===== src/rtl/iob_gpio_in.sv =====
// Debounced GPIO input block with edge capture, maskable level interrupt and CPU register access.
// Optional macro IOB_GPIO_IN_FALL_EN: EDGE captures falling as well as rising debounced edges.
module iob_gpio_in #(
  parameter int DATA_W      = 32,
  parameter int ADDR_W      = 2,
  parameter int N_IN        = 16,
  parameter int DEB_DEFAULT = 49999
) (
  input  logic                clk,
  input  logic                arst_n,
  input  logic                valid,
  input  logic [ADDR_W-1:0]   address,
  input  logic [DATA_W-1:0]   wdata,
  input  logic [DATA_W/8-1:0] wstrb,
  output logic [DATA_W-1:0]   rdata,
  output logic                ready,
  input  logic [N_IN-1:0]     gpio_in,
  output logic                irq
);

  localparam int NB = DATA_W / 8;

  logic [DATA_W-1:0] wmask;
  logic              wr_en;
  logic              rd_en;
  logic              sel_edge;
  logic              sel_mask;
  logic              sel_deb;

  logic [N_IN-1:0]   sync1_reg;
  logic [N_IN-1:0]   sync2_reg;
  logic [N_IN-1:0]   hist0_reg;
  logic [N_IN-1:0]   hist1_reg;
  logic [N_IN-1:0]   hist2_reg;
  logic [N_IN-1:0]   sw_state_reg;
  logic [N_IN-1:0]   sw_state_next;
  logic [N_IN-1:0]   sw_prev_reg;
  logic [N_IN-1:0]   edge_reg;
  logic [N_IN-1:0]   edge_next;
  logic [N_IN-1:0]   edge_set;
  logic [N_IN-1:0]   edge_clr;
  logic [N_IN-1:0]   irq_mask_reg;
  logic [N_IN-1:0]   irq_mask_next;
  logic [15:0]       presc_reg;
  logic [15:0]       deb_limit_reg;
  logic [15:0]       deb_limit_next;
  logic              tick;
  logic [DATA_W-1:0] rd_mux;

  // Byte enables expanded to a bit mask.
  genvar gi;
  generate
    for (gi = 0; gi < NB; gi++) begin : g_wmask
      assign wmask[gi*8 +: 8] = {8{wstrb[gi]}};
    end
  endgenerate

  assign wr_en    = valid && (|wstrb);
  assign rd_en    = valid && !(|wstrb);
  assign sel_edge = (address == ADDR_W'(1));
  assign sel_mask = (address == ADDR_W'(2));
  assign sel_deb  = (address == ADDR_W'(3));

  assign tick = (presc_reg == deb_limit_reg);

  // A bit's debounced state follows its history only once all three samples agree.
  generate
    for (gi = 0; gi < N_IN; gi++) begin : g_deb
      logic agree;
      assign agree = (hist0_reg[gi] == hist1_reg[gi]) && (hist1_reg[gi] == hist2_reg[gi]);
      assign sw_state_next[gi] = agree ? hist0_reg[gi] : sw_state_reg[gi];
    end
  endgenerate

`ifdef IOB_GPIO_IN_FALL_EN
  assign edge_set = sw_state_reg ^ sw_prev_reg;
`else
  assign edge_set = sw_state_reg & ~sw_prev_reg;
`endif

  // A new edge wins over a simultaneous write-1-to-clear.
  assign edge_clr  = (wr_en && sel_edge) ? (wdata[N_IN-1:0] & wmask[N_IN-1:0]) : '0;
  assign edge_next = (edge_reg & ~edge_clr) | edge_set;

  always_comb begin
    irq_mask_next  = irq_mask_reg;
    deb_limit_next = deb_limit_reg;
    if (wr_en && sel_mask)
      irq_mask_next = (irq_mask_reg & ~wmask[N_IN-1:0]) | (wdata[N_IN-1:0] & wmask[N_IN-1:0]);
    if (wr_en && sel_deb)
      deb_limit_next = (deb_limit_reg & ~wmask[15:0]) | (wdata[15:0] & wmask[15:0]);
  end

  always_comb begin
    rd_mux = '0;
    case (address)
      ADDR_W'(0): rd_mux = DATA_W'(sw_state_reg);
      ADDR_W'(1): rd_mux = DATA_W'(edge_reg);
      ADDR_W'(2): rd_mux = DATA_W'(irq_mask_reg);
      ADDR_W'(3): rd_mux = DATA_W'(deb_limit_reg);
      default:    rd_mux = '0;
    endcase
  end

  always_ff @(posedge clk or negedge arst_n) begin
    if (!arst_n) begin
      sync1_reg     <= '0;
      sync2_reg     <= '0;
      hist0_reg     <= '0;
      hist1_reg     <= '0;
      hist2_reg     <= '0;
      sw_state_reg  <= '0;
      sw_prev_reg   <= '0;
      edge_reg      <= '0;
      irq_mask_reg  <= '0;
      presc_reg     <= '0;
      deb_limit_reg <= 16'(DEB_DEFAULT);
      rdata         <= '0;
      ready         <= 1'b0;
      irq           <= 1'b0;
    end else begin
      sync1_reg <= gpio_in;
      sync2_reg <= sync1_reg;
      if (tick) begin
        hist0_reg <= sync2_reg;
        hist1_reg <= hist0_reg;
        hist2_reg <= hist1_reg;
      end
      // A new limit restarts the prescaler so the first period is a full one.
      if ((wr_en && sel_deb) || tick)
        presc_reg <= '0;
      else
        presc_reg <= presc_reg + 16'd1;
      sw_state_reg  <= sw_state_next;
      sw_prev_reg   <= sw_state_reg;
      edge_reg      <= edge_next;
      irq_mask_reg  <= irq_mask_next;
      deb_limit_reg <= deb_limit_next;
      irq           <= |(edge_reg & irq_mask_reg);
      ready         <= valid;
      rdata         <= rd_en ? rd_mux : '0;
    end
  end

endmodule


===== config.mk =====
export PLATFORM = ihp-sg13g2
export DESIGN_NAME = iob_gpio_in
export DESIGN_NICKNAME = d
export VERILOG_FILES = /design/src/rtl/iob_gpio_in.sv
export SDC_FILE = /design/constraint.sdc
export NUM_CORES = 1
export LEC_CHECK = 0
export BUFFER_PORTS_ARGS = -buffer_cell sg13g2_buf_2
export CAP_MARGIN = 10
export CORE_ASPECT_RATIO = 1.2
export CORE_MARGIN = 20
export CORE_UTILIZATION = 47
export CTS_CLUSTER_SIZE = 4
export DETAILED_ROUTE_END_ITERATION = 10
export HOLD_SLACK_MARGIN = 0.1
export PLACE_DENSITY = 0.69
export REMOVE_ABC_BUFFERS = 1
export SYNTH_ARGS = -nofsm -noshare
export SYNTH_HDL_FRONTEND = slang
export SYNTH_SLANG_ARGS = --single-unit

===== constraint.sdc =====
create_clock -name clk -period 3.7 [get_ports clk]
set_input_delay 0 -clock clk [delete_from_list [all_inputs] [get_ports clk]]
set_output_delay 0 -clock clk [all_outputs]
set_load 0.02 [all_outputs]

==> results.md, run 1 <==
- Outcome: complete, but fails checks
- Failing checks: max-fanout violations
- Setup Crit Path Kind: flop to flop
- Fill count: 1417
- Vias in the first global route: 5066
- Cell Area, Synth: 14300 µm²
- Global routing usage on Metal3: 9.59%
- Hold_sp: valid
- CP Capture Type: flop
- CTS buffer count: 49
- Peak supply drop: 0.00300 V
- Static Leakage: 0.887 µW
- Starting density of the core: 48.6%
- Number of synthesized register bits: 194
- Inst Count DP: 661
- Via count: 4769
- Ports: 91
- Total grt overflow: 0
- Initial antenna violation count: 0
- Mux share of post-synthesis cell area: 13.3%
- Top cells by area, synth: dfrbpq_1 66%, mux2_1 9.0%, mux4_1 4.3%
- Die height: 231 µm
- Minimum clock period: 2.07 ns
- Total track usage: 6.60%
- First-pass DRT Iterations: 4
- CTS max path bufs: 3
- Psw: 788 µW
- Max-fanout violation count: 1
- Clk slew on worst S/H paths: 0.03 ns
- Post-synth top area share: 66.5%
- Post-synthesis simple-gate area fraction: 7.11%
- Cells after Synth: 577
- Fin crit share: 55.9%
- Largest family of logic cells by synthesized area: multiplexers
- First-pass GRT wire length: 35100 µm
- Maximum fanout along the worst path: 8
- Vias per cell: 6.15
- Pint: 4410 µW
- Netlist cell types: 30
- Dominant cell type by area after synthesis: dfrbpq_1
- Setup Skew: 0.00780 ns
- Crit start category: flop
- ANT nets after route: 0
- Die width: 199 µm
- Top post-synthesis cells by count: 194 x dfrbpq_1, 71 x mux2_1, 42 x o21ai_1, 32 x nor2b_1, 31 x inv_1
- DRT iter0 DRCs: 255
- Worst-skew pair later-pin latency: 0.37 ns
- DRC: 0
- GR peak layer: Metal2
- Unrepaired setup endpoints after global routing: false
- Worst slew margin: 77.2%
- Post-synthesis compound-gate area fraction: 6.00%
- Max Cap Viol: 0
- Per-cell routed wire length: 28.8 µm
- Total power: 5200 µW
- Synth warn: 1
- Die area: 46000 µm²
- Combinational share of power: 5.3%
- Fraction of layout cells with a size suffix above 1: 14.1%
- Post-CTS setup buffer count: 0
- FMAX: 484 MHz
- Cell with the most instances after synthesis: dfrbpq_1
- Final hold violation count: 0
- Input/output buffers: 58
- WP data arrival: 2.32 ns
- CP Launch Point: presc_reg[3]
- Hold Crit Class: primary input to flop
- DP HPWL: 16300 µm
- Routing usage on Metal2: 17.5%
- Hold_buf cts: 63
- Setup TNS: 0 ns
- Diode count: 0
- Setup-failing EPs final: 0
- Primary FF master, synth: dfrbpq_1
- CTS Sinks: 194
- Slew @ Worst Pin: 0.572 ns
- Layout Cells excl Fill: 775
- Gpl congestion: 0.511
- CP Data Required Time: 3.95 ns
- Fin nets: 832
- Pin count of the biggest net entering global routing: 17
- Syn-to-layout area delta: 21.8%
- Sequential Power Share: 58.4%
- CTS resizes: 0
- Pwr per Cell Area: 299 nW/µm²
- Mapped Avg Cell Area: 24.8 µm²
- DRT Wirelength: 22300 µm
- Worst r2r src: presc_reg[3]
- Fraction of the yosys area taken by sequential cells: 66.5%
- Post-synthesis xor/xnor area fraction: 2.94%
- Switch share: 15.1%
- Clk pwr share: 36.4%
- Final count of pins violating max slew: 0
- Depth of the CTS H-tree: 5
- FP Rows: 49
- Metal4 Use GR: 0.151%
- CTS tree: built
- # Taps: 0
- Core area: 29400 µm²
- Clock root cell: buf_8
kinds of logic (layout without fill, tap and decap cells):
| group | count (synthesis) | in the layout |
|---|---|---|
| simple gates | 111 | 111 |
| compound gates | 85 | 85 |
| xor+xnor | 29 | 29 |
| mux | 87 | 87 |
| buf+inv | 70 | 253 |
| other cells | 1 | 16 |
| flops | 194 | 194 |
final timing paths:
path | slack [ns] | to | cells past startpoint
min | 0.14 | ready | 2
max in group asynchronous | 2.45 | presc_reg[10] | 6
min in group asynchronous | 0.23 | hist2_reg[1] | 2
min reg2reg | 0.19 | sync2_reg[7] | 0
max reg2reg | 1.63 | hist1_reg[11] | 7
max | 1.63 | hist1_reg[11] | 7
critical path, stage by stage (launching register included):
cell and delay [ns]:
dfrbpq_1 0.22, xor2_1 0.18, nand4_1 0.19, nor4_2 0.42
buf_1 0.23, buf_1 0.22, buf_1 0.26, mux2_1 0.22
layout make-up:
class / instances / area, µm² / area share, %
Inverter: 31 / 169 / 0.969
Timing Repair Buffer: 171 / 1920 / 11.0
Multi-Input combinational cell: 312 / 4190 / 24.1
Clock inverter: 2 / 10.9 / 0.0625
Clock buffer: 49 / 1500 / 8.64
Tie cell: 16 / 116 / 0.667
Sequential cell: 194 / 9500 / 54.6
cell usage in the layout (no fill, tap or decap), types with 2 or more instances in the layout:
cell / count
tielo: 16
nor2_1: 4
buf_1: 50
buf_16: 16
buf_2: 58
a21oi_1: 16
a221oi_1: 2
o21ai_1: 42
buf_8: 33
nor2b_1: 32
xor2_1: 15
dlygate4sd3_1: 63
nor4_2: 2
a21o_1: 17
xnor2_1: 14
nand2_1: 29
inv_1: 33
nand4_1: 11
nand3_1: 9
a22oi_1: 8
dfrbpq_1: 194
mux2_1: 71
nor3_1: 17
mux4_1: 16
metrics by stage:
stage          utilization [%]  setup slack (ns)  hold slack (ns)  instance area (µm²)
2_1_floorplan                -             0.831           0.0322                14000
3_3_place_gp              50.5              1.68           0.0908                14900
3_5_place_dp              50.5              1.67           0.0910                14900
4_1_cts                   59.2              1.63            0.113                17400
5_1_grt                   59.2              1.47            0.111                17400
6_report                  59.2              1.63            0.136                17400
per-layer routing:
metal / vias up / wire [µm]
Metal3: 56 / 9080
Metal5: - / 0
Metal2: 2154 / 12700
Metal1: 2559 / -
Metal4: 0 / 486
power by group through the flow:
stage                     Clock (µW)  Sequential [µW]  Combinational (µW)
after global routing            2000             3050                 297
after global placement             0             3060                 217
after detailed placement           0             3060                 223
after floorplan                    0             3040                 136
final                           1890             3040                 274
after CTS                       1920             3040                 273
Power figures use the tool's default switching activity.
==> run 2: changes to the inputs <==
==> constraint.sdc (replaced) <==
create_clock -name clk -period 2.1 [get_ports clk]
set_input_delay 0 -clock clk [delete_from_list [all_inputs] [get_ports clk]]
set_output_delay 0 -clock clk [all_outputs]
set_load 0.02 [all_outputs]
==> results.md, run 2 (synthesis gave the netlist of run 1 again) <==
- Clock root cell: buf_8 (unchanged)
- CTS max path bufs: 3 (unchanged)
- WP data arrival: 1.92 ns (was 2.32 ns)
- Crit start category: primary input (was flop)
- Fin crit share: 79.8%
- CP Data Required Time: 2.35 ns (was 3.95 ns)
- Max-fanout violation count: 1 (unchanged)
- DP HPWL: 16400 µm (was 16300 µm)
- DRC: 0 (unchanged)
- Failing checks: max-fanout violations (unchanged)
- Inst Count DP: 661 (unchanged)
- Die width: 199 µm (unchanged)
- Pin count of the biggest net entering global routing: 17 (unchanged)
- Hold endpoint: ready (unchanged)
- Unrepaired setup endpoints after global routing: false (unchanged)
- Die area: 46000 µm² (unchanged)
- # Taps: 0 (unchanged)
- CTS tree: built (unchanged)
- Vias per cell: 6.21 (was 6.15)
- Core area: 29400 µm² (unchanged)
- Setup Crit Path Kind: primary input to flop (was flop to flop)
- Final hold violation count: 0 (unchanged)
- Post-CTS setup buffer count: 0 (unchanged)
- Worst slew margin: 73.5% (was 77.2%)
- Max Cap Viol: 0 (unchanged)
- Depth of the CTS H-tree: 5 (unchanged)
- Syn-to-layout area delta: 21.6% (was 21.8%)
- Die height: 231 µm (unchanged)
- DRT iter0 DRCs: 188 (was 255)
- Layout Cells excl Fill: 772 (was 775)
- First-pass DRT Iterations: 5 (was 4)
- Hold_sp: valid (unchanged)
- Clk slew on worst S/H paths: 0.03 ns (about the same)
- Starting density of the core: 48.6% (unchanged)
- DRT Wirelength: 22800 µm (was 22300 µm)
- Setup-failing EPs final: 0 (unchanged)
- CP max stage cell: nand3_1 (was nor4_2)
- Hold Path Cell Cnt: 2 (unchanged)
- First-pass GRT wire length: 35800 µm (was 35100 µm)
- Final count of pins violating max slew: 0 (unchanged)
- Setup slack, reg-to-reg: 0.50 ns (was 1.63 ns)
- CTS resizes: 0 (unchanged)
- Maximum fanout along the worst path: 8 (unchanged)
- FP Rows: 49 (unchanged)
- Outcome: complete, but fails checks (unchanged)
- Reg2reg end: hist0_reg[9] (was hist1_reg[11])
- Peak supply drop: 0.00593 V (was 0.00300 V)
- Total track usage: 6.79% (was 6.60%)
- Critical path's most frequent cell: dlygate4sd3_1 (was buf_1)
- Pwr per Cell Area: 527 nW/µm² (was 299 nW/µm²)
- FMAX: 597 MHz
- Setup Skew: 0.00651 ns (was 0.00780 ns)
- Minimum clock period: 1.68 ns
- Gpl congestion: 0.513 (was 0.511)
- Fraction of layout cells with a size suffix above 1: 15.0% (was 14.1%)
- Most frequent cells in the layout: 194 x dfrbpq_1, 71 x mux2_1, 64 x buf_2 (was 194 x dfrbpq_1, 71 x mux2_1, 63 x dlygate4sd3_1)
- Total grt overflow: 0 (unchanged)
- Static Leakage: 0.899 µW (was 0.887 µW)
- Diode count: 0 (unchanged)
- CTS buffer count: 49 (unchanged)
- ANT nets after route: 0 (unchanged)
- Final worst setup slack: 0.425 ns (was 1.63 ns)
- Vias in the first global route: 5101 (was 5066)
- CP Capture Type: flop (unchanged)
- Worst r2r src: presc_reg[6] (was presc_reg[3])
- Worst-skew pair later-pin latency: 0.37 ns (about the same)
- Per-cell routed wire length: 29.5 µm (was 28.8 µm)
- CTS Sinks: 194 (unchanged)
- Via count: 4794 (was 4769)
- Reg2Reg Depth: 7 (unchanged)
- Hold Crit Class: primary input to flop (unchanged)
- Critical path cell sequence: dlygate4sd3_1 -> buf_2 -> nor4_1 -> dlygate4sd3_1 -> nor2_1 -> nand3_1 -> mux2_1 (was xor2_1 -> nand4_1 -> nor4_2 -> buf_1 -> buf_1 -> buf_1 -> mux2_1)
- Fin nets: 829 (was 832)
- Ports: 91 (unchanged)
- Initial antenna violation count: 0 (unchanged)
- Commonest non-fill, non-tap cell in the layout: dfrbpq_1 (unchanged)
- CP peak stage delay: 0.56 ns (was 0.42 ns)
- Slew @ Worst Pin: 0.665 ns (was 0.572 ns)
- Input/output buffers: 58 (unchanged)
- Setup TNS: 0 ns (unchanged)
- Pre-CTS setup slack: 0.524 ns (was 1.67 ns)
-- run 2: metal layers --
layer   GRT usage, %  vias to the layer above  wire length, µm
Metal5             0                        -                0
Metal1             -                     2553                -
Metal4         0.350                        0              486
Metal2          17.8                     2189            13200
Metal3          9.82                       52             9160
-- run 2: worst max path at each step --
stage                                 from              end  slack, ns  depth (start not counted)
after floorplan               presc_reg[7]     hist0_reg[0]      -0.77                          4
after global placement        presc_reg[7]    hist1_reg[10]       0.53                          7
after detailed placement  deb_limit_reg[6]     hist0_reg[9]       0.52                          7
after CTS                         wstrb[1]  irq_mask_reg[0]       0.42                          7
after global routing              wstrb[1]  irq_mask_reg[0]       0.35                          7
final                             wstrb[1]  irq_mask_reg[4]       0.42                          7
-- run 2: cell type report --
type | instances | area (µm²)
Clock buffer | 49 | 1500
Inverter | 31 | 169
Sequential cell | 194 | 9500
Timing Repair Buffer | 168 | 1900
Tie cell | 16 | 116
Clock inverter | 2 | 10.9
Multi-Input combinational cell | 312 | 4190
Fill cell | 1374 | 12000
-- run 2: repair_timing --
action,in CTS,in global routing
hold buffers,60,0
endpoints found under the setup margin,0,0
hold endpoints to repair,107,0
-- run 2: through the flow --
step	hold slack [ns]	cell area [µm²]	total power [µW]	util (%)
finish	0.135	17400	9170	59.1
global route	0.109	17400	9420	59.1
CTS	0.109	17400	9210	59.1
detailed placement	0.0911	14900	5790	50.6
global placement	0.0907	14900	5770	50.6
floorplan	0.0322	14000	5590	-
-- run 2: power by group --
part / internal [µW] / switching [µW]
Sequential: 5230 / 122
Combinational: 276 / 191
Clock: 2260 / 1090
-- run 2: worst max-delay path, delay by kind of cell --
family                 cells  cell delay (ns)
buffers and inverters      3             0.85
multiplexers               1             0.26
AND/OR/NAND/NOR            3             0.81
==> run 3: changes to the inputs <==
==> constraint.sdc (replaced) <==
create_clock -name clk -period 1.63 [get_ports clk]
set_input_delay 0 -clock clk [delete_from_list [all_inputs] [get_ports clk]]
set_output_delay 0 -clock clk [all_outputs]
set_load 0.02 [all_outputs]
==> results.md, run 3 (synthesis gave the netlist of run 1 again) <==
- DP HPWL: 16800 µm (was 16400 µm)
- Outcome: complete, but fails checks (unchanged)
- Initial antenna violation count: 0 (unchanged)
- Per-cell routed wire length: 29.9 µm (was 29.5 µm)
- CTS Sinks: 194 (unchanged)
- CTS resizes: 0 (unchanged)
- ANT nets after route: 0 (unchanged)
- Layout Cells excl Fill: 785 (was 772)
- Slew @ Worst Pin: 0.680 ns (was 0.665 ns)
- Inst Count DP: 674 (was 661)
- First-pass GRT wire length: 36500 µm (was 35800 µm)
- Commonest non-fill, non-tap cell in the layout: dfrbpq_1 (unchanged)
- DRC: 0 (unchanged)
- Final hold slack: 0.131 ns (was 0.135 ns)
- Hold Path Cell Cnt: 2 (unchanged)
- Setup Skew: 0.00927 ns (was 0.00651 ns)
- Largest delay share family, worst path: simple AND/OR/NAND/NOR gates (was buffers and inverters)
- Core area: 29400 µm² (unchanged)
- Failing checks: max-fanout violations (unchanged)
- Depth of the CTS H-tree: 5 (unchanged)
- Setup TNS: 0 ns (unchanged)
- Vias in the first global route: 5210 (was 5101)
- CTS tree: built (unchanged)
- Hold Crit Class: primary input to flop (unchanged)
- Unrepaired setup endpoints after global routing: false (unchanged)
- Switch share: 15.4% (was 15.3%)
- Final hold violation count: 0 (unchanged)
- WP data arrival: 1.74 ns (was 1.92 ns)
- Worst-skew pair later-pin latency: 0.38 ns (was 0.37 ns)
- Maximum fanout along the worst path: 8 (unchanged)
- Clock root cell: buf_8 (unchanged)
- CTS max path bufs: 3 (unchanged)
- Ports: 91 (unchanged)
- Combinational share of power: 5.3% (was 5.1%)
- Fin nets: 842 (was 829)
- Peak supply drop: 0.00471 V (was 0.00593 V)
- Hold_sp: valid (unchanged)
- Via count: 4842 (was 4794)
- Placed cell areas: 15000 µm² (was 14900 µm²)
- Psw: 1820 µW (was 1400 µW)
- Post-route cell area: 17500 µm² (was 17400 µm²)
- Final core occ: 59.5% (was 59.1%)
- Setup slack, reg-to-reg: 0.15 ns (was 0.50 ns)
- Clk slew on worst S/H paths: 0.03 ns (about the same)
- CP Capture Type: flop (unchanged)
- FMAX: 674 MHz
- Max Cap Viol: 0 (unchanged)
- Gpl congestion: 0.513 (about the same)
- Clk pwr share: 36.5% (about the same)
- Worst r2r src: presc_reg[2] (was presc_reg[6])
- CTS buffer count: 49 (unchanged)
- Setup Crit Path Kind: flop to flop (was primary input to flop)
- Static Leakage: 0.888 µW (was 0.899 µW)
- # Taps: 0 (unchanged)
- Max-fanout violation count: 1 (unchanged)
- Fin crit share: 91.0%
- Vias per cell: 6.17 (was 6.21)
- Most frequent cells in the layout: 194 x dfrbpq_1, 71 x mux2_1, 66 x buf_2 (was 194 x dfrbpq_1, 71 x mux2_1, 64 x buf_2)
- Setup-failing EPs final: 0 (unchanged)
- Critical path cell sequence: xor2_1 -> nand4_1 -> nor4_2 -> buf_8 -> buf_2 -> buf_1 -> mux2_1 (was dlygate4sd3_1 -> buf_2 -> nor4_1 -> dlygate4sd3_1 -> nor2_1 -> nand3_1 -> mux2_1)
- Reg2reg end: hist1_reg[1] (was hist0_reg[9])
- CP Data Required Time: 1.88 ns (was 2.35 ns)
- Reg2Reg Depth: 7 (unchanged)
- First-pass DRT Iterations: 4 (was 5)
- Pint: 10000 µW (was 7770 µW)
- Diode count: 0 (unchanged)
- Die width: 199 µm (unchanged)
- Syn-to-layout area delta: 22.5% (was 21.6%)
- Sequential Power Share: 58.3% (was 58.4%)
- Die area: 46000 µm² (unchanged)
- DRT iter0 DRCs: 207 (was 188)
- Fill count: 1382 (was 1374)
- Total grt overflow: 0 (unchanged)
- Input/output buffers: 58 (unchanged)
- CP peak stage delay: 0.24 ns (was 0.56 ns)
- Worst slew margin: 72.9% (was 73.5%)
- Final count of pins violating max slew: 0 (unchanged)
- Crit start category: flop (was primary input)
- Minimum clock period: 1.48 ns
- Die height: 231 µm (unchanged)
- FP Rows: 49 (unchanged)
- Fraction of layout cells with a size suffix above 1: 15.3% (was 15.0%)
- Hold endpoint: ready (unchanged)
- Starting density of the core: 48.6% (unchanged)
- Total track usage: 6.94% (was 6.79%)
- DRT Wirelength: 23500 µm (was 22800 µm)
- Pwr per Cell Area: 676 nW/µm² (was 527 nW/µm²)
- Buf/Inv on CP: 3 (unchanged)
- Pin count of the biggest net entering global routing: 17 (unchanged)
- CP max stage cell: dfrbpq_1 (was nand3_1)
-- run 3: how the worst max path moves through the flow --
stage	start	endpoint	slack, ns	cells past startpoint
2_1_floorplan	presc_reg[7]	hist0_reg[0]	-1.24	4
3_3_place_gp	presc_reg[2]	hist0_reg[1]	0.23	7
3_5_place_dp	presc_reg[1]	hist0_reg[1]	0.18	7
4_1_cts	presc_reg[2]	hist1_reg[3]	0.15	6
5_1_grt	presc_reg[1]	hist1_reg[1]	0.08	7
6_report	presc_reg[2]	hist1_reg[1]	0.15	7
-- run 3: power groups by stage --
stage / clock [µW] / sequential, µW / combinational (µW)
final: 4320 / 6900 / 623
after detailed placement: 0 / 6950 / 519
after global placement: 0 / 6940 / 498
after floorplan: 0 / 6900 / 308
after global routing: 4570 / 6920 / 673
after CTS: 4370 / 6900 / 623
-- run 3: metrics by stage --
stage	total power, µW	setup slack (ns)
global placement	7440	0.228
finish	11800	0.146
floorplan	7210	-1.24
global route	12200	0.0766
detailed placement	7470	0.181
CTS	11900	0.147
-- run 3: worst register-to-register path, stage by stage, from the launching register on --
cell	delay, ns
dfrbpq_1	0.24
xor2_1	0.17
nand4_1	0.18
nor4_2	0.20
buf_8	0.13
buf_2	0.09
buf_1	0.16
mux2_1	0.20
-- run 3: final cells by class --
| cell class | count | area (µm²) | area share, % |
|---|---|---|---|
| clock buffer | 49 | 1500 | 8.58 |
| clock inverter | 2 | 10.9 | 0.0621 |
| inverter | 31 | 169 | 0.963 |
| multi-input combinational | 312 | 4190 | 23.9 |
| sequential | 194 | 9500 | 54.2 |
| tie | 16 | 116 | 0.663 |
| timing repair buffer | 181 | 2030 | 11.6 |
-- run 3: per-layer routing --
layer	vias to the layer above	track usage (%)	wire, µm
Metal1	2580	-	-
Metal2	2205	18.4	13800
Metal3	55	10.2	9380
Metal4	2	0.0473	286
Metal5	-	0	9
-- run 3: timing repair --
item / 4_1_cts / 5_1_grt
hold endpoints to repair: 102 / 0
hold buffers: 60 / 0
setup buffers: 0 / 0
setup endpoints to repair: 0 / 0
